**config.mk**
```make
export PLATFORM = asap7
export DESIGN_NAME = bram_stream_reader
export DESIGN_NICKNAME = d
export VERILOG_FILES = /design/src/rtl/bram_stream_reader_pkg.sv /design/src/rtl/bram_stream_reader_rd_skid_fifo.sv /design/src/rtl/bram_stream_reader.sv
export SDC_FILE = /design/constraint.sdc
export NUM_CORES = 1
export LEC_CHECK = 0
export ABC_AREA = 1
export ABC_CLOCK_PERIOD_IN_PS = 723
export CAP_MARGIN = 20
export CORE_AREA = 2 2 12.3 12.5
export CORNER = TC
export CTS_CLUSTER_SIZE = 14
export DETAILED_ROUTE_END_ITERATION = 10
export DIE_AREA = 0 0 14.3 14.5
export DONT_BUFFER_PORTS = 1
export GPL_ROUTABILITY_DRIVEN = 0
export GPL_TIMING_DRIVEN = 1
export PLACE_DENSITY_LB_ADDON = 0.15
export SLEW_MARGIN = 20
export SYNTH_ARGS = -nofsm -noshare
export SYNTH_HDL_FRONTEND = slang
export SYNTH_SLANG_ARGS = --single-unit
```
**constraint.sdc**
```tcl
# times in ps, capacitances in fF
create_clock -name i_CLK -period 723 [get_ports i_CLK]
set_clock_uncertainty 20 [all_clocks]
set_input_delay 36.15 -clock i_CLK [delete_from_list [all_inputs] [get_ports i_CLK]]
set_output_delay 36.15 -clock i_CLK [all_outputs]
set_load 2 [all_outputs]
```
**src/rtl/bram_stream_reader_pkg.sv**
```systemverilog
// -----------------------------------------------------------------------------
// bram_stream_reader_pkg
// Shared definitions for the BRAM read-side sequencer and its skid FIFO:
//   - default data/address widths, shared with the BRAM module
//   - read FIFO depth and the width of its occupancy count
//   - reader FSM state encodings
//   - can_issue(): decides whether another read may be launched
// Optional feature macro used by the reader: BRAM_READER_STRIDE_EN
// -----------------------------------------------------------------------------
package bram_stream_reader_pkg;

   localparam int DEFAULT_RAM_WIDTH  = 8;
   localparam int DEFAULT_NB_ADDRESS = 10;

   // Two slots: one word in flight from the BRAM plus one registered head.
   localparam int RD_FIFO_DEPTH = 2;
   localparam int RD_FIFO_CNT_W = 2;

   typedef enum logic [1:0] {
      ST_IDLE  = 2'd0,
      ST_RUN   = 2'd1,
      ST_DRAIN = 2'd2
   } rd_state_t;

   // A read may issue when the words already held or in flight, less the one
   // leaving this cycle, still leave a free FIFO slot. Written as
   // held < depth + pop so the arithmetic never underflows.
   function automatic logic can_issue(
      input logic [RD_FIFO_CNT_W-1:0] fifo_count,
      input logic                     inflight,
      input logic                     pop
   );
      logic [RD_FIFO_CNT_W:0] held;
      logic [RD_FIFO_CNT_W:0] limit;
      held  = {1'b0, fifo_count} + {{RD_FIFO_CNT_W{1'b0}}, inflight};
      limit = (RD_FIFO_CNT_W+1)'(RD_FIFO_DEPTH) + {{RD_FIFO_CNT_W{1'b0}}, pop};
      return (held < limit);
   endfunction

endpackage

```
**src/rtl/bram_stream_reader_rd_skid_fifo.sv**
```systemverilog
// -----------------------------------------------------------------------------
// rd_skid_fifo
// Two-entry synchronous FIFO that catches BRAM read data and holds the stream
// head stable under back-pressure.
// Ports:
//   i_clk, i_reset        clock, synchronous active-high reset
//   i_push, i_push_data   write one word (ignored when full and not popping)
//   i_pop                 remove the head word (ignored when empty)
//   o_count               number of words held (0..2)
//   o_head                oldest word; zero after reset
//   o_empty               no words held
// -----------------------------------------------------------------------------
module rd_skid_fifo
   import bram_stream_reader_pkg::*;
#(
   parameter int WIDTH = DEFAULT_RAM_WIDTH
) (
   input  logic                     i_clk,
   input  logic                     i_reset,
   input  logic                     i_push,
   input  logic [WIDTH-1:0]         i_push_data,
   input  logic                     i_pop,
   output logic [RD_FIFO_CNT_W-1:0] o_count,
   output logic [WIDTH-1:0]         o_head,
   output logic                     o_empty
);

   logic [WIDTH-1:0]         mem_q [RD_FIFO_DEPTH];
   logic [WIDTH-1:0]         mem_d [RD_FIFO_DEPTH];
   logic                     rd_ptr_q, rd_ptr_d;
   logic                     wr_ptr_q, wr_ptr_d;
   logic [RD_FIFO_CNT_W-1:0] count_q, count_d;
   logic                     push_s, pop_s;

   // Next-state for storage, pointers and occupancy.
   always_comb begin
      mem_d    = mem_q;
      rd_ptr_d = rd_ptr_q;
      wr_ptr_d = wr_ptr_q;
      count_d  = count_q;
      pop_s    = i_pop && (count_q != RD_FIFO_CNT_W'(0));
      // A push into a full FIFO is only legal when the head leaves together.
      push_s   = i_push && ((count_q != RD_FIFO_CNT_W'(RD_FIFO_DEPTH)) || pop_s);

      if (push_s) begin
         mem_d[wr_ptr_q] = i_push_data;
         wr_ptr_d        = ~wr_ptr_q;
      end else begin
         wr_ptr_d = wr_ptr_q;
      end

      if (pop_s) begin
         rd_ptr_d = ~rd_ptr_q;
      end else begin
         rd_ptr_d = rd_ptr_q;
      end

      case ({push_s, pop_s})
         2'b10:   count_d = count_q + RD_FIFO_CNT_W'(1);
         2'b01:   count_d = count_q - RD_FIFO_CNT_W'(1);
         default: count_d = count_q;
      endcase
   end

   // FIFO state registers.
   always_ff @(posedge i_clk) begin
      if (i_reset) begin
         for (int i = 0; i < RD_FIFO_DEPTH; i++) begin
            mem_q[i] <= {WIDTH{1'b0}};
         end
         rd_ptr_q <= 1'b0;
         wr_ptr_q <= 1'b0;
         count_q  <= RD_FIFO_CNT_W'(0);
      end else begin
         mem_q    <= mem_d;
         rd_ptr_q <= rd_ptr_d;
         wr_ptr_q <= wr_ptr_d;
         count_q  <= count_d;
      end
   end

   assign o_count = count_q;
   assign o_head  = mem_q[rd_ptr_q];
   assign o_empty = (count_q == RD_FIFO_CNT_W'(0));

endmodule

```
**src/rtl/bram_stream_reader.sv**
```systemverilog
// -----------------------------------------------------------------------------
// bram_stream_reader
// Read-side sequencer for the line/pixel BRAM. Walks the BRAM read port from a
// base address for a given word count, absorbs the one-cycle read latency and
// presents the words as a valid/ready stream.
// Optional feature: define BRAM_READER_STRIDE_EN to add i_stride (latched on
// start) as the address increment; otherwise the increment is 1.
// Ports:
//   i_CLK, i_reset     clock, synchronous active-high reset
//   i_start            start request, honoured only in IDLE
//   i_baseAdd          first read address
//   i_length           number of words (0..2^NB_ADDRESS); 0 just pulses o_done
//   i_stride           address increment (BRAM_READER_STRIDE_EN only)
//   o_readAdd          BRAM read address, straight from the pointer register
//   i_data             BRAM registered read data
//   o_data, o_valid    stream output
//   i_ready            stream ready from the consumer
//   o_busy             not IDLE
//   o_done             one-cycle pulse after the last word leaves
// -----------------------------------------------------------------------------
module bram_stream_reader
   import bram_stream_reader_pkg::*;
#(
   parameter int RAM_WIDTH  = DEFAULT_RAM_WIDTH,
   parameter int NB_ADDRESS = DEFAULT_NB_ADDRESS,
   parameter int NB_COUNT   = NB_ADDRESS + 1
) (
   input  logic                  i_CLK,
   input  logic                  i_reset,
   input  logic                  i_start,
   input  logic [NB_ADDRESS-1:0] i_baseAdd,
   input  logic [NB_COUNT-1:0]   i_length,
`ifdef BRAM_READER_STRIDE_EN
   input  logic [NB_ADDRESS-1:0] i_stride,
`endif
   output logic [NB_ADDRESS-1:0] o_readAdd,
   input  logic [RAM_WIDTH-1:0]  i_data,
   output logic [RAM_WIDTH-1:0]  o_data,
   output logic                  o_valid,
   input  logic                  i_ready,
   output logic                  o_busy,
   output logic                  o_done
);

   rd_state_t                state_q, state_d;
   logic [NB_ADDRESS-1:0]    ptr_q, ptr_d;
   logic [NB_COUNT-1:0]      remain_q, remain_d;
   logic                     inflight_q, inflight_d;
   logic                     done_q, done_d;
`ifdef BRAM_READER_STRIDE_EN
   logic [NB_ADDRESS-1:0]    stride_q, stride_d;
`endif
   logic [NB_ADDRESS-1:0]    step_s;
   logic [RD_FIFO_CNT_W-1:0] fifo_count_s;
   logic                     fifo_empty_s;
   logic                     pop_s;
   logic                     issue_s;

`ifdef BRAM_READER_STRIDE_EN
   assign step_s = stride_q;
`else
   assign step_s = NB_ADDRESS'(1);
`endif

   assign pop_s   = ~fifo_empty_s & i_ready;
   assign issue_s = (state_q == ST_RUN) && (remain_q != NB_COUNT'(0))
                    && can_issue(fifo_count_s, inflight_q, pop_s);

   // Sequencer next-state: start handling, read issue and completion.
   always_comb begin
      state_d    = state_q;
      ptr_d      = ptr_q;
      remain_d   = remain_q;
      inflight_d = 1'b0;
      done_d     = 1'b0;
`ifdef BRAM_READER_STRIDE_EN
      stride_d   = stride_q;
`endif
      case (state_q)
         ST_IDLE: begin
            if (i_start) begin
               if (i_length == NB_COUNT'(0)) begin
                  // Empty transfer: report completion without touching memory.
                  done_d = 1'b1;
               end else begin
                  state_d  = ST_RUN;
                  ptr_d    = i_baseAdd;
                  remain_d = i_length;
`ifdef BRAM_READER_STRIDE_EN
                  stride_d = i_stride;
`endif
               end
            end else begin
               state_d = ST_IDLE;
            end
         end
         ST_RUN: begin
            if (issue_s) begin
               // Pointer wraps silently modulo the BRAM size.
               ptr_d      = ptr_q + step_s;
               remain_d   = remain_q - NB_COUNT'(1);
               inflight_d = 1'b1;
               if (remain_q == NB_COUNT'(1)) begin
                  state_d = ST_DRAIN;
               end else begin
                  state_d = ST_RUN;
               end
            end else if (remain_q == NB_COUNT'(0)) begin
               state_d = ST_DRAIN;
            end else begin
               state_d = ST_RUN;
            end
         end
         ST_DRAIN: begin
            // Finished once nothing is in flight and the last held word leaves.
            if (!inflight_q && (fifo_empty_s ||
                ((fifo_count_s == RD_FIFO_CNT_W'(1)) && pop_s))) begin
               state_d = ST_IDLE;
               done_d  = 1'b1;
            end else begin
               state_d = ST_DRAIN;
            end
         end
         default: begin
            state_d = ST_IDLE;
         end
      endcase
   end

   // Sequencer registers.
   always_ff @(posedge i_CLK) begin
      if (i_reset) begin
         state_q    <= ST_IDLE;
         ptr_q      <= NB_ADDRESS'(0);
         remain_q   <= NB_COUNT'(0);
         inflight_q <= 1'b0;
         done_q     <= 1'b0;
`ifdef BRAM_READER_STRIDE_EN
         stride_q   <= NB_ADDRESS'(0);
`endif
      end else begin
         state_q    <= state_d;
         ptr_q      <= ptr_d;
         remain_q   <= remain_d;
         inflight_q <= inflight_d;
         done_q     <= done_d;
`ifdef BRAM_READER_STRIDE_EN
         stride_q   <= stride_d;
`endif
      end
   end

   // The word read last cycle is on i_data now; capture it while inflight.
   rd_skid_fifo #(
      .WIDTH (RAM_WIDTH)
   ) u_fifo (
      .i_clk       (i_CLK),
      .i_reset     (i_reset),
      .i_push      (inflight_q),
      .i_push_data (i_data),
      .i_pop       (pop_s),
      .o_count     (fifo_count_s),
      .o_head      (o_data),
      .o_empty     (fifo_empty_s)
   );

   assign o_readAdd = ptr_q;
   assign o_valid   = ~fifo_empty_s;
   assign o_busy    = (state_q != ST_IDLE);
   assign o_done    = done_q;

endmodule

```
==> summary.md, run 1 <==
| Metric | Value |
|---|---|
| FFs w/ async S/R, synth | `0%` |
| Reg2reg setup slack | `295 ps` |
| Proportion of layout cells with a drive suffix above 1 | `approximately 34%` |
| Crit Path Max Fanout | `24` |
| DP HPWL | `about 600 µm` |
| Area Growth Syn to Fin | `15.8%` |
| Post-route minimum period | `about 430 ps` |
| Clock tree buffer depth | `2` |
| Post-Place Setup Slack | `308 ps` |
| Hold path depth | `5` |
| Max-slew violation count | `0` |
| Max frequency | `2340 MHz` |
| Post-synth top area share | `31.7%` |
| Setup_tns | `0 ps` |
| Most frequent cells after synthesis | `45 x DFFHQNx1, 44 x INVx1, 38 x NOR2x1` |
| Ys Warns | `1` |
| RSZ-0062 raised after global routing | `false` |
| Synth cell types | `29` |
| Setup WS post-layout | `roughly 300 ps` |
| Vias in the first global route | `between 2000 and 3000` |
| Worst-path clk slew | `45 ps` |
| Top-Level Pins | `54` |
| Worst Hold Launch | `i_length[0]` |
| Final hold vios | `0` |
| Row Count | `38` |
| Largest net degree at the start of global routing | `29` |
| Port bufs | `0` |
| Global-route usage over all layers | `under 10%` |
| Arr. time, crit path | `~450 ps` |
| R2R Path Start | `state_q[0]` |
| Syn nets | `376` |
| DRC viols | `0` |
| Crit end category | `flip-flop` |
| Top cells by area, synth | `DFFHQNx1 32%, AOI21x1 10%, NOR2x1 8.0%` |
| CTS tree | `built` |
| CTS H-Tree Depth | `2` |
| Reg2Reg Depth | `9` |
| Post-synthesis sequential area ratio | `a little under a third` |
| Multi-input logic area | `24.4 µm²` |
| Later-pin clock latency in the skew report | `about 58 ps` |
| Worst relative slew slack | `between 30% and 40%` |
| Synth Register Bits | `45` |
| Core ar. | `~100 µm²` |
| Register area | `13.1 µm²` |
| Hold WC Path Type | `primary input to flip-flop` |
| Post-synth top area cell | `DFFHQNx1` |
| Leakage | `37.3 nW` |
| Num CTS Buffers | `5` |
| Drt initial violations | `37` |
| Clk root buf | `BUFx2` |
| Resized Gates After CTS | `0` |
| Nets | `roughly 440` |
| Fillers | `roughly 560` |
| Post-Syn Area per Cell | `0.121 µm²` |
| WP data required | `749 ps` |
| Vias | `2942` |
| CP Class | `flip-flop to flip-flop` |
| Initial Utilization | `approximately two fifths` |
| DRT Pass-1 Iters | `3` |
| PD cells | `about 4500 mW/mm²` |
| Status | `completed` |
| First-pass GRT wire length | `between 1000 and 1500 µm` |
| CP Launch Type | `flip-flop` |
| Hold worst-path end | `remain_q[0]` |
| Slew @ Worst Pin | `a little under 200 ps` |
| DRT Wirelength | `852 µm` |
| Height of the chip | `14.5 µm` |
| Number of routed nets with antenna violations | `0` |
| # diodes | `0` |
| Count leader, synth | `DFFHQNx1` |
| Mapped Area | `roughly 41 µm²` |
| Final setup fails | `0` |
| Die X-Extent | `around 14 µm` |
| Ys flop type | `DFFHQNx1` |
| Sink Count | `45` |
| Worst IR drop on VDD | `roughly 1200 µV` |
| Vias per inst | `between 6 and 7` |
| Max-cap viol count | `0` |
| Post-Synthesis Cells | `343` |
| Detail-routed net length per standard cell | `between 1.5 and 2 µm` |
| R2R Path End | `o_readAdd[9]` |
| Remaining Overflow, GRT | `0` |
| Final worst-path cycle share | `about 59%` |
| Die footprint | `about 210 µm²` |
==> layer usage <==
| metal | track usage [%] | wire length, µm | vias up |
|---|---|---|---|
| M5 | 1.63 | 37 | 0 |
| M1 | - | - | 1239 |
| M7 | 0 | 0 | - |
| M2 | 11.0 | 366 | 1587 |
| M3 | 9.80 | 393 | 87 |
| M6 | 0 | 0 | 0 |
| M4 | 2.00 | 54 | 29 |
==> through the flow <==
step	std cells	cell area (µm²)	util, %	power, W	hold WS (ps)
finish	481	48.0	45.8	0.000215	4.04
CTS	474	47.5	45.3	0.000216	0.0736
floorplan	343	41.4	-	0.000167	24.6
detailed placement	404	42.2	40.3	0.000170	19.3
global route	481	48.0	45.8	0.000224	0.192
global placement	403	42.1	40.2	0.000169	19.0
==> worst max-delay path by stage <==
stage                                 start           end  slack (ps)  depth (start not counted)
after CTS                        state_q[1]  o_readAdd[9]         298                          8
after global routing             state_q[1]  o_readAdd[9]         276                          8
after global placement           state_q[1]   remain_q[3]         312                          6
after floorplan           u_fifo.o_count[0]   remain_q[4]         435                          9
after detailed placement         state_q[1]   remain_q[3]         308                          6
final                            state_q[0]  o_readAdd[9]         295                          9
==> report_power, final <==
| part | switching [W] | internal, W | total (W) |
|---|---|---|---|
| logic | 0.0000460 | 0.0000357 | 0.0000817 |
| clock network | 0.0000260 | 0.0000140 | 0.0000400 |
| registers | 0.00000788 | 0.0000854 | 0.0000933 |
==> critical path: stages, from the launching register on <==
cell and delay (ps):
DFFHQNx1 71, INVx2 24, NAND2x2 42, INVx1 115
NOR2x1 41, BUFx2 31, AOI21x1 13, NAND2x1 12
AOI21x1 13, BUFx2 24
==> layout make-up <==
type,instances,area share [%]
clock buffer,6,1.19
sequential,45,27.4
multi-input combinational,232,50.9
timing repair buffer,70,10.8
clock inverter,2,0.304
tap,76,4.62
inverter,50,4.83
==> flip-flops by register name, summed over array words and instances (netlist names) <==
signal	flops
inflight_q	1
o_done	1
o_readAdd	10
remain_q	11
state_q	2
u_fifo.mem_q	16
u_fifo.o_count	2
u_fifo.rd_ptr_q	1
u_fifo.wr_ptr_q	1
==> cells in the final DEF (no fill, tap or decap), types with 9 or more instances in the layout <==
cell / n
OA21x2: 10
INVx1: 44
BUFx2: 74
OA211x2: 9
NAND2x1: 28
AND2x2: 15
NOR2x1: 38
DFFHQNx1: 45
AOI21x1: 36
AO21x1: 32
OAI21x1: 15
AND3x1: 9
==> cells by family (layout without fill, tap and decap cells) <==
logic type	count (synthesis)	count (layout)	synth area share, %
and+or+nand+nor	115	115	27.0
AOI/OAI and AO/OA	108	108	28.5
buffers and inverters	66	128	9.33
DFF	45	45	31.7
xor gates and xnor gates	9	9	3.49
==> what timing repair did <==
item | 4_1_cts | 5_1_grt
endpoints found under the hold margin | 44 | 7
hold buffers | 62 | 7
setup buffers | 0 | 0
endpoints found under the setup margin | 0 | 0
Note: power is estimated with default switching activity, not from simulation.
==> inputs of run 2 (changes only) <==
Settings changed: ABC_CLOCK_PERIOD_IN_PS 723 to 352.
Clock period 723 ps to 352 ps, I/O delays scaled along.
==> summary.md, run 2 (same netlist as run 1, synthesis figures left out) <==
| Metric | Value |
|---|---|
| Status | `completed` |
| PD cells | `8850 mW/mm²` |
| Largest net degree at the start of global routing | `30` |
| Sink Count | `between 40 and 50` |
| First-pass GRT wire length | `between 1000 and 1500 µm` |
| Num CTS Buffers | `5` |
| Hold WC Path Type | `primary input to flip-flop` |
| Later-pin clock latency in the skew report | `approximately 60 ps` |
| Clock tree buffer depth | `2` |
| Crit path top cell by count | `BUFx2` |
| Sw frac | `37.0%` |
| Internal power | `roughly 0.00029 W` |
| DP HPWL | `~630 µm` |
| Detail-routed net length per standard cell | `approximately 1.7 µm` |
| R2R Path Start | `state_q[0]` |
| CP Class | `flip-flop to flip-flop` |
| Area Growth Syn to Fin | `25.0%` |
| Row Count | `38` |
| Core ar. | `105 µm²` |
| Die footprint | `roughly 210 µm²` |
| CP Launch Type | `flip-flop` |
| Seq pwr share | `a little over two fifths` |
| Crit-path cells | `INVx2 > NAND2x2 > INVx1 > BUFx3 > NOR2x1 > BUFx2 > AOI21x1 > BUFx2 > OAI21x1 > AOI21x1 > BUFx2` |
| Max frequency | `between 2000 and 3000 MHz` |
| Setup crit start | `state_q[0]` |
| Number of routed nets with antenna violations | `0` |
| Routed wl M3 | `430 µm` |
| WP data required | `381 ps` |
| Switch Pwr | `0.000169 W` |
| Worst setup path endpoint | `remain_q[9]` |
| Slew @ Worst Pin | `between 150 and 200 ps` |
| Slowest cell on crit path | `DFFHQNx1` |
| Final setup fails | `0` |
| Slowest Stage Delay on Critical Path | `between 70 and 80 ps` |
| Vias | `~3100` |
| # diodes | `0` |
| DRC viols | `0` |
| Commonest cells after routing, fill and taps aside | `119 x BUFx2, 45 x DFFHQNx1, 44 x INVx1, 38 x NOR2x1, 36 x AOI21x1` |
| Worst IR drop on VDD | `about 2800 µV` |
| Max-cap viol count | `0` |
| Leakage | `between 40 and 50 nW` |
| Nets | `488` |
| WL M2 | `382 µm` |
| Proportion of layout cells with a drive suffix above 1 | `41.0%` |
| Post-route minimum period | `~340 ps` |
| Drt initial violations | `38` |
| Crit end category | `flip-flop` |
| Height of the chip | `around 15 µm` |
| Top reg by flops | `u_fifo.mem_q` |
| Initial Utilization | `between 30% and 40%` |
| DRT Wirelength | `roughly 900 µm` |
| Crit Path Max Fanout | `17` |
| Vias per inst | `about 6` |
| CTS H-Tree Depth | `2` |
| Hold_ws | `3.32 ps` |
| Commonest non-fill, non-tap cell in the layout | `BUFx2` |
| Setup_tns | `0 ps` |
| Global-route usage over all layers | `5.32%` |
| Max-slew violation count | `0` |
| Worst relative slew slack | `48.6%` |
| Top-Level Pins | `54` |
| Port bufs | `0` |
| Remaining Overflow, GRT | `0` |
| RSZ-0062 raised after global routing | `false` |
| Final worst-path cycle share | `95.3%` |
| Arr. time, crit path | `roughly 360 ps` |
| Vias in the first global route | `~3000` |
| Reg2Reg Depth | `11` |
| R2R Path End | `remain_q[9]` |
| Placed Area | `roughly 42 µm²` |
| Comb power frac | `about two fifths` |
| DRT Pass-1 Iters | `2` |
| Clock Power Share | `17.8%` |
| Worst-path clk slew | `44 ps` |
| Fillers | `596` |
| CTS tree | `built` |
| Die X-Extent | `~14 µm` |
| Number of flip-flops in the largest register | `16` |
| Reg2reg setup slack | `~17 ps` |
| Final hold vios | `0` |
| Clk root buf | `BUFx2` |
| M4 routed WL | `about 60 µm` |
| Design Area, Final | `just over 50 µm²` |
[run 2: cell type report]
cell class | instances | area, µm² | share of cell area, %
clock buffer | 6 | 0.569 | 1.10
clock inverter | 2 | 0.146 | 0.282
inverter | 50 | 2.32 | 4.48
multi-input combinational | 233 | 24.6 | 47.5
sequential | 45 | 13.1 | 25.3
tap | 76 | 2.22 | 4.28
timing repair buffer | 120 | 8.84 | 17.1
[run 2: routing by layer]
| layer | track usage, % | vias up | part of all wire [%] |
|---|---|---|---|
| M1 | - | 1342 | - |
| M2 | 11.6 | 1639 | 42 |
| M3 | 10.8 | 100 | 48 |
| M4 | 2.04 | 29 | 6.6 |
| M5 | 1.40 | 0 | 3.4 |
| M6 | 0 | 0 | 0 |
| M7 | 0 | - | 0 |
[run 2: what timing repair did]
item,CTS,global route
gates resized for setup,0,1
hold buffers,101,13
setup endpoints to repair,0,14
hold endpoints to repair,45,10
setup buffers,0,2
[run 2: worst min-delay path by stage]
stage,start,to,slack (ps),cells past startpoint
2_1_floorplan,i_baseAdd[8],o_readAdd[8],6,2
3_3_place_gp,i_reset,remain_q[9],-0.6,1
3_5_place_dp,i_reset,remain_q[4],-2,1
4_1_cts,i_length[4],remain_q[4],-42,3
5_1_grt,i_length[6],remain_q[6],2,6
6_report,i_length[3],remain_q[3],3,6
[run 2: critical path: cells and delay by family, from the launching register on]
kind / cells / cell delay [ps]
buffers and inverters: 6 / 151
DFF: 1 / 70
AOI/OAI and AO/OA: 3 / 35
and+or+nand+nor: 2 / 42
[run 2: through the flow]
step                setup WS (ps)  cells  power [W]  utilization, %
global placement             30.1    407   0.000349            40.5
detailed placement           26.9    407   0.000349            40.5
floorplan                    64.0    343   0.000343               -
global route                 3.36    532   0.000476            49.4
CTS                          1.33    516   0.000457            48.2
finish                       16.7    532   0.000458            49.4
[run 2: power groups by stage]
| stage | Clock, W | Combinational (W) | Sequential (W) |
|---|---|---|---|
| after CTS | 0.0000838 | 0.000181 | 0.000192 |
| after detailed placement | 0 | 0.000150 | 0.000199 |
| after floorplan | 0 | 0.000147 | 0.000196 |
| after global placement | 0 | 0.000150 | 0.000199 |
| final | 0.0000816 | 0.000185 | 0.000192 |
| after global routing | 0.0000876 | 0.000196 | 0.000193 |
==> inputs of run 3 (changes only) <==
Settings changed: CELL_PAD_IN_SITES_DETAIL_PLACEMENT set to 0, CELL_PAD_IN_SITES_GLOBAL_PLACEMENT set to 2, CORE_AREA 2 2 12.3 12.5 to 2 2 12.9 13.1, DIE_AREA 0 0 14.3 14.5 to 0 0 14.9 15.1.
==> summary.md, run 3 (same netlist as run 1, synthesis figures left out) <==
| Metric | Value |
|---|---|
| Final worst-path cycle share | `between 90% and 100%` |
| Die footprint | `225 µm²` |
| RSZ-0062 raised after global routing | `false` |
| Nets | `464` |
| First-pass GRT wire length | `approximately 1500 µm` |
| Reg2reg setup slack | `between 20 and 30 ps` |
| Drt initial violations | `31` |
| Commonest cells after routing, fill and taps aside | `92 x BUFx2, 45 x DFFHQNx1, 44 x INVx1, 38 x NOR2x1, 36 x AOI21x1` |
| Crit end category | `flip-flop` |
| Detail-routed net length per standard cell | `~1.8 µm` |
| Proportion of layout cells with a drive suffix above 1 | `~38%` |
| Top-Level Pins | `54` |
| Setup_tns | `0 ps` |
| Crit Path Max Fanout | `11` |
| Post-Place Setup Slack | `about 24 ps` |
| Largest net degree at the start of global routing | `29` |
| Register area | `roughly 13 µm²` |
| Reg2Reg Depth | `9` |
| CTS H-Tree Depth | `2` |
| Setup repair bufs after CTS | `0` |
| Final hold vios | `0` |
| Hold worst-path end | `o_readAdd[0]` |
| Max Used Layer | `M5` |
| Worst-path clk slew | `between 20 and 30 ps` |
| Core ar. | `117 µm²` |
| Later-pin clock latency in the skew report | `59 ps` |
| # diodes | `0` |
| Clock tree buffer depth | `2` |
| CP Launch Type | `flip-flop` |
| Seq pwr share | `41.9%` |
| Worst relative slew slack | `50.3%` |
| Setup WS post-layout | `25.9 ps` |
| R2R Path Start | `u_fifo.o_count[0]` |
| Commonest non-fill, non-tap cell in the layout | `BUFx2` |
| Placed cell count | `between 400 and 500` |
| Worst IR drop on VDD | `about 3600 µV` |
| Vias in the first global route | `between 3000 and 4000` |
| Overall power | `0.000459 W` |
| DRT Wirelength | `about 930 µm` |
| Vias per inst | `roughly 6.0` |
| Arr. time, crit path | `350 ps` |
| Number of flip-flops in the largest register | `16` |
| Initial Utilization | `a little over a third` |
| Sw frac | `between 30% and 40%` |
| Port bufs | `0` |
| Hold path depth | `6` |
| Clock Power Share | `19.0%` |
| Max frequency | `3070 MHz` |
| Comb power frac | `39.1%` |
| Number of routed nets with antenna violations | `0` |
| Internal power | `slightly below 0.0003 W` |
| Fillers | `675` |
| R2R Path End | `remain_q[7]` |
| DP HPWL | `roughly 660 µm` |
| Multi-input logic area | `approximately 25 µm²` |
| Slew @ Worst Pin | `between 150 and 200 ps` |
| DRT Pass-1 Iters | `4` |
| Resized Gates After CTS | `0` |
| Area Growth Syn to Fin | `21.1%` |
| Row Count | `40` |
| Switch Pwr | `around 0.00017 W` |
| WL M2 | `approximately 420 µm` |
| WP data required | `roughly 380 ps` |
| Die X-Extent | `approximately 15 µm` |
| Fin cells | `slightly above 500` |
| Worst Hold Launch | `i_baseAdd[0]` |
| PD cells | `between 9000 and 10000 mW/mm²` |
| Hold WC Path Type | `primary input to flip-flop` |
| CTS tree | `built` |
| Max-cap viol count | `0` |
| Vias | `3055` |
| M4 routed WL | `67 µm` |
| DRC viols | `0` |
| Status | `completed` |
| Num CTS Buffers | `5` |
| Remaining Overflow, GRT | `0` |
| Clk root buf | `BUFx4` |
| Sink Count | `between 40 and 50` |
| Routed wl M3 | `slightly above 400 µm` |
| CP Class | `flip-flop to flip-flop` |
| Final setup fails | `0` |
| Top reg by flops | `u_fifo.mem_q` |
| Max-slew violation count | `0` |
| Global-route usage over all layers | `under 10%` |
| Height of the chip | `between 15 and 20 µm` |
| Leakage | `about 40 nW` |
| Post-route minimum period | `around 330 ps` |
[run 3: changes by cell type in the layout (fill, tap and decap cells not counted), sizes merged]
cell / change
INV: -1
BUF: -23
[run 3: layout make-up]
| cell class | count | share of cell area [%] |
|---|---|---|
| multi-input combinational | 233 | 48.9 |
| timing repair buffer | 96 | 14.1 |
| clock inverter | 1 | 0.145 |
| tap | 80 | 4.65 |
| clock buffer | 7 | 1.40 |
| sequential | 45 | 26.2 |
| inverter | 50 | 4.62 |
[run 3: timing repair]
item                                   CTS  global route
hold buffers                            90             1
setup endpoints to repair                0             4
endpoints found under the hold margin   45             1
[run 3: routing by layer]
| metal | vias to the layer above | GRT usage [%] |
|---|---|---|
| M7 | - | 0 |
| M6 | 0 | 0 |
| M5 | 0 | 1.32 |
| M4 | 20 | 2.20 |
| M3 | 105 | 9.76 |
| M2 | 1636 | 11.3 |
| M1 | 1294 | - |
[run 3: worst max-delay path, stage by stage (launching register included)]
cell	delay, ps
DFFHQNx1	75
NOR2x2	26
NAND2x2	16
NAND2x1	13
AOI21x1	29
NAND2x2	28
NAND2x2	46
OAI21x1	20
BUFx2	23
AOI21x1	11
[run 3: how the worst max path moves through the flow]
stage | from | to | slack, ps | cells after the start
global route | u_fifo.o_count[0] | remain_q[7] | 12 | 9
detailed placement | u_fifo.o_count[0] | remain_q[7] | 24 | 8
finish | u_fifo.o_count[0] | remain_q[7] | 26 | 9
global placement | u_fifo.o_count[0] | remain_q[4] | 30 | 8
floorplan | u_fifo.o_count[0] | remain_q[4] | 64 | 9
CTS | u_fifo.o_count[0] | remain_q[7] | 6 | 9
[run 3: power by group through the flow]
stage                     Combinational [W]  Clock [W]  Sequential (W)
final                              0.000179  0.0000870        0.000192
after global routing               0.000190  0.0000935        0.000194
after CTS                          0.000180  0.0000898        0.000193
after detailed placement           0.000152          0        0.000199
after global placement             0.000152          0        0.000199
after floorplan                    0.000147          0        0.000196
[run 3: per-stage QoR]
step,hold slack [ps],utilization (%),area [µm²]
floorplan,6.04,-,41.4
global placement,-0.723,36.6,42.6
detailed placement,0.146,36.6,42.6
CTS,0.154,42.8,50.0
global route,0.0524,43.0,50.1
finish,1.32,43.0,50.1
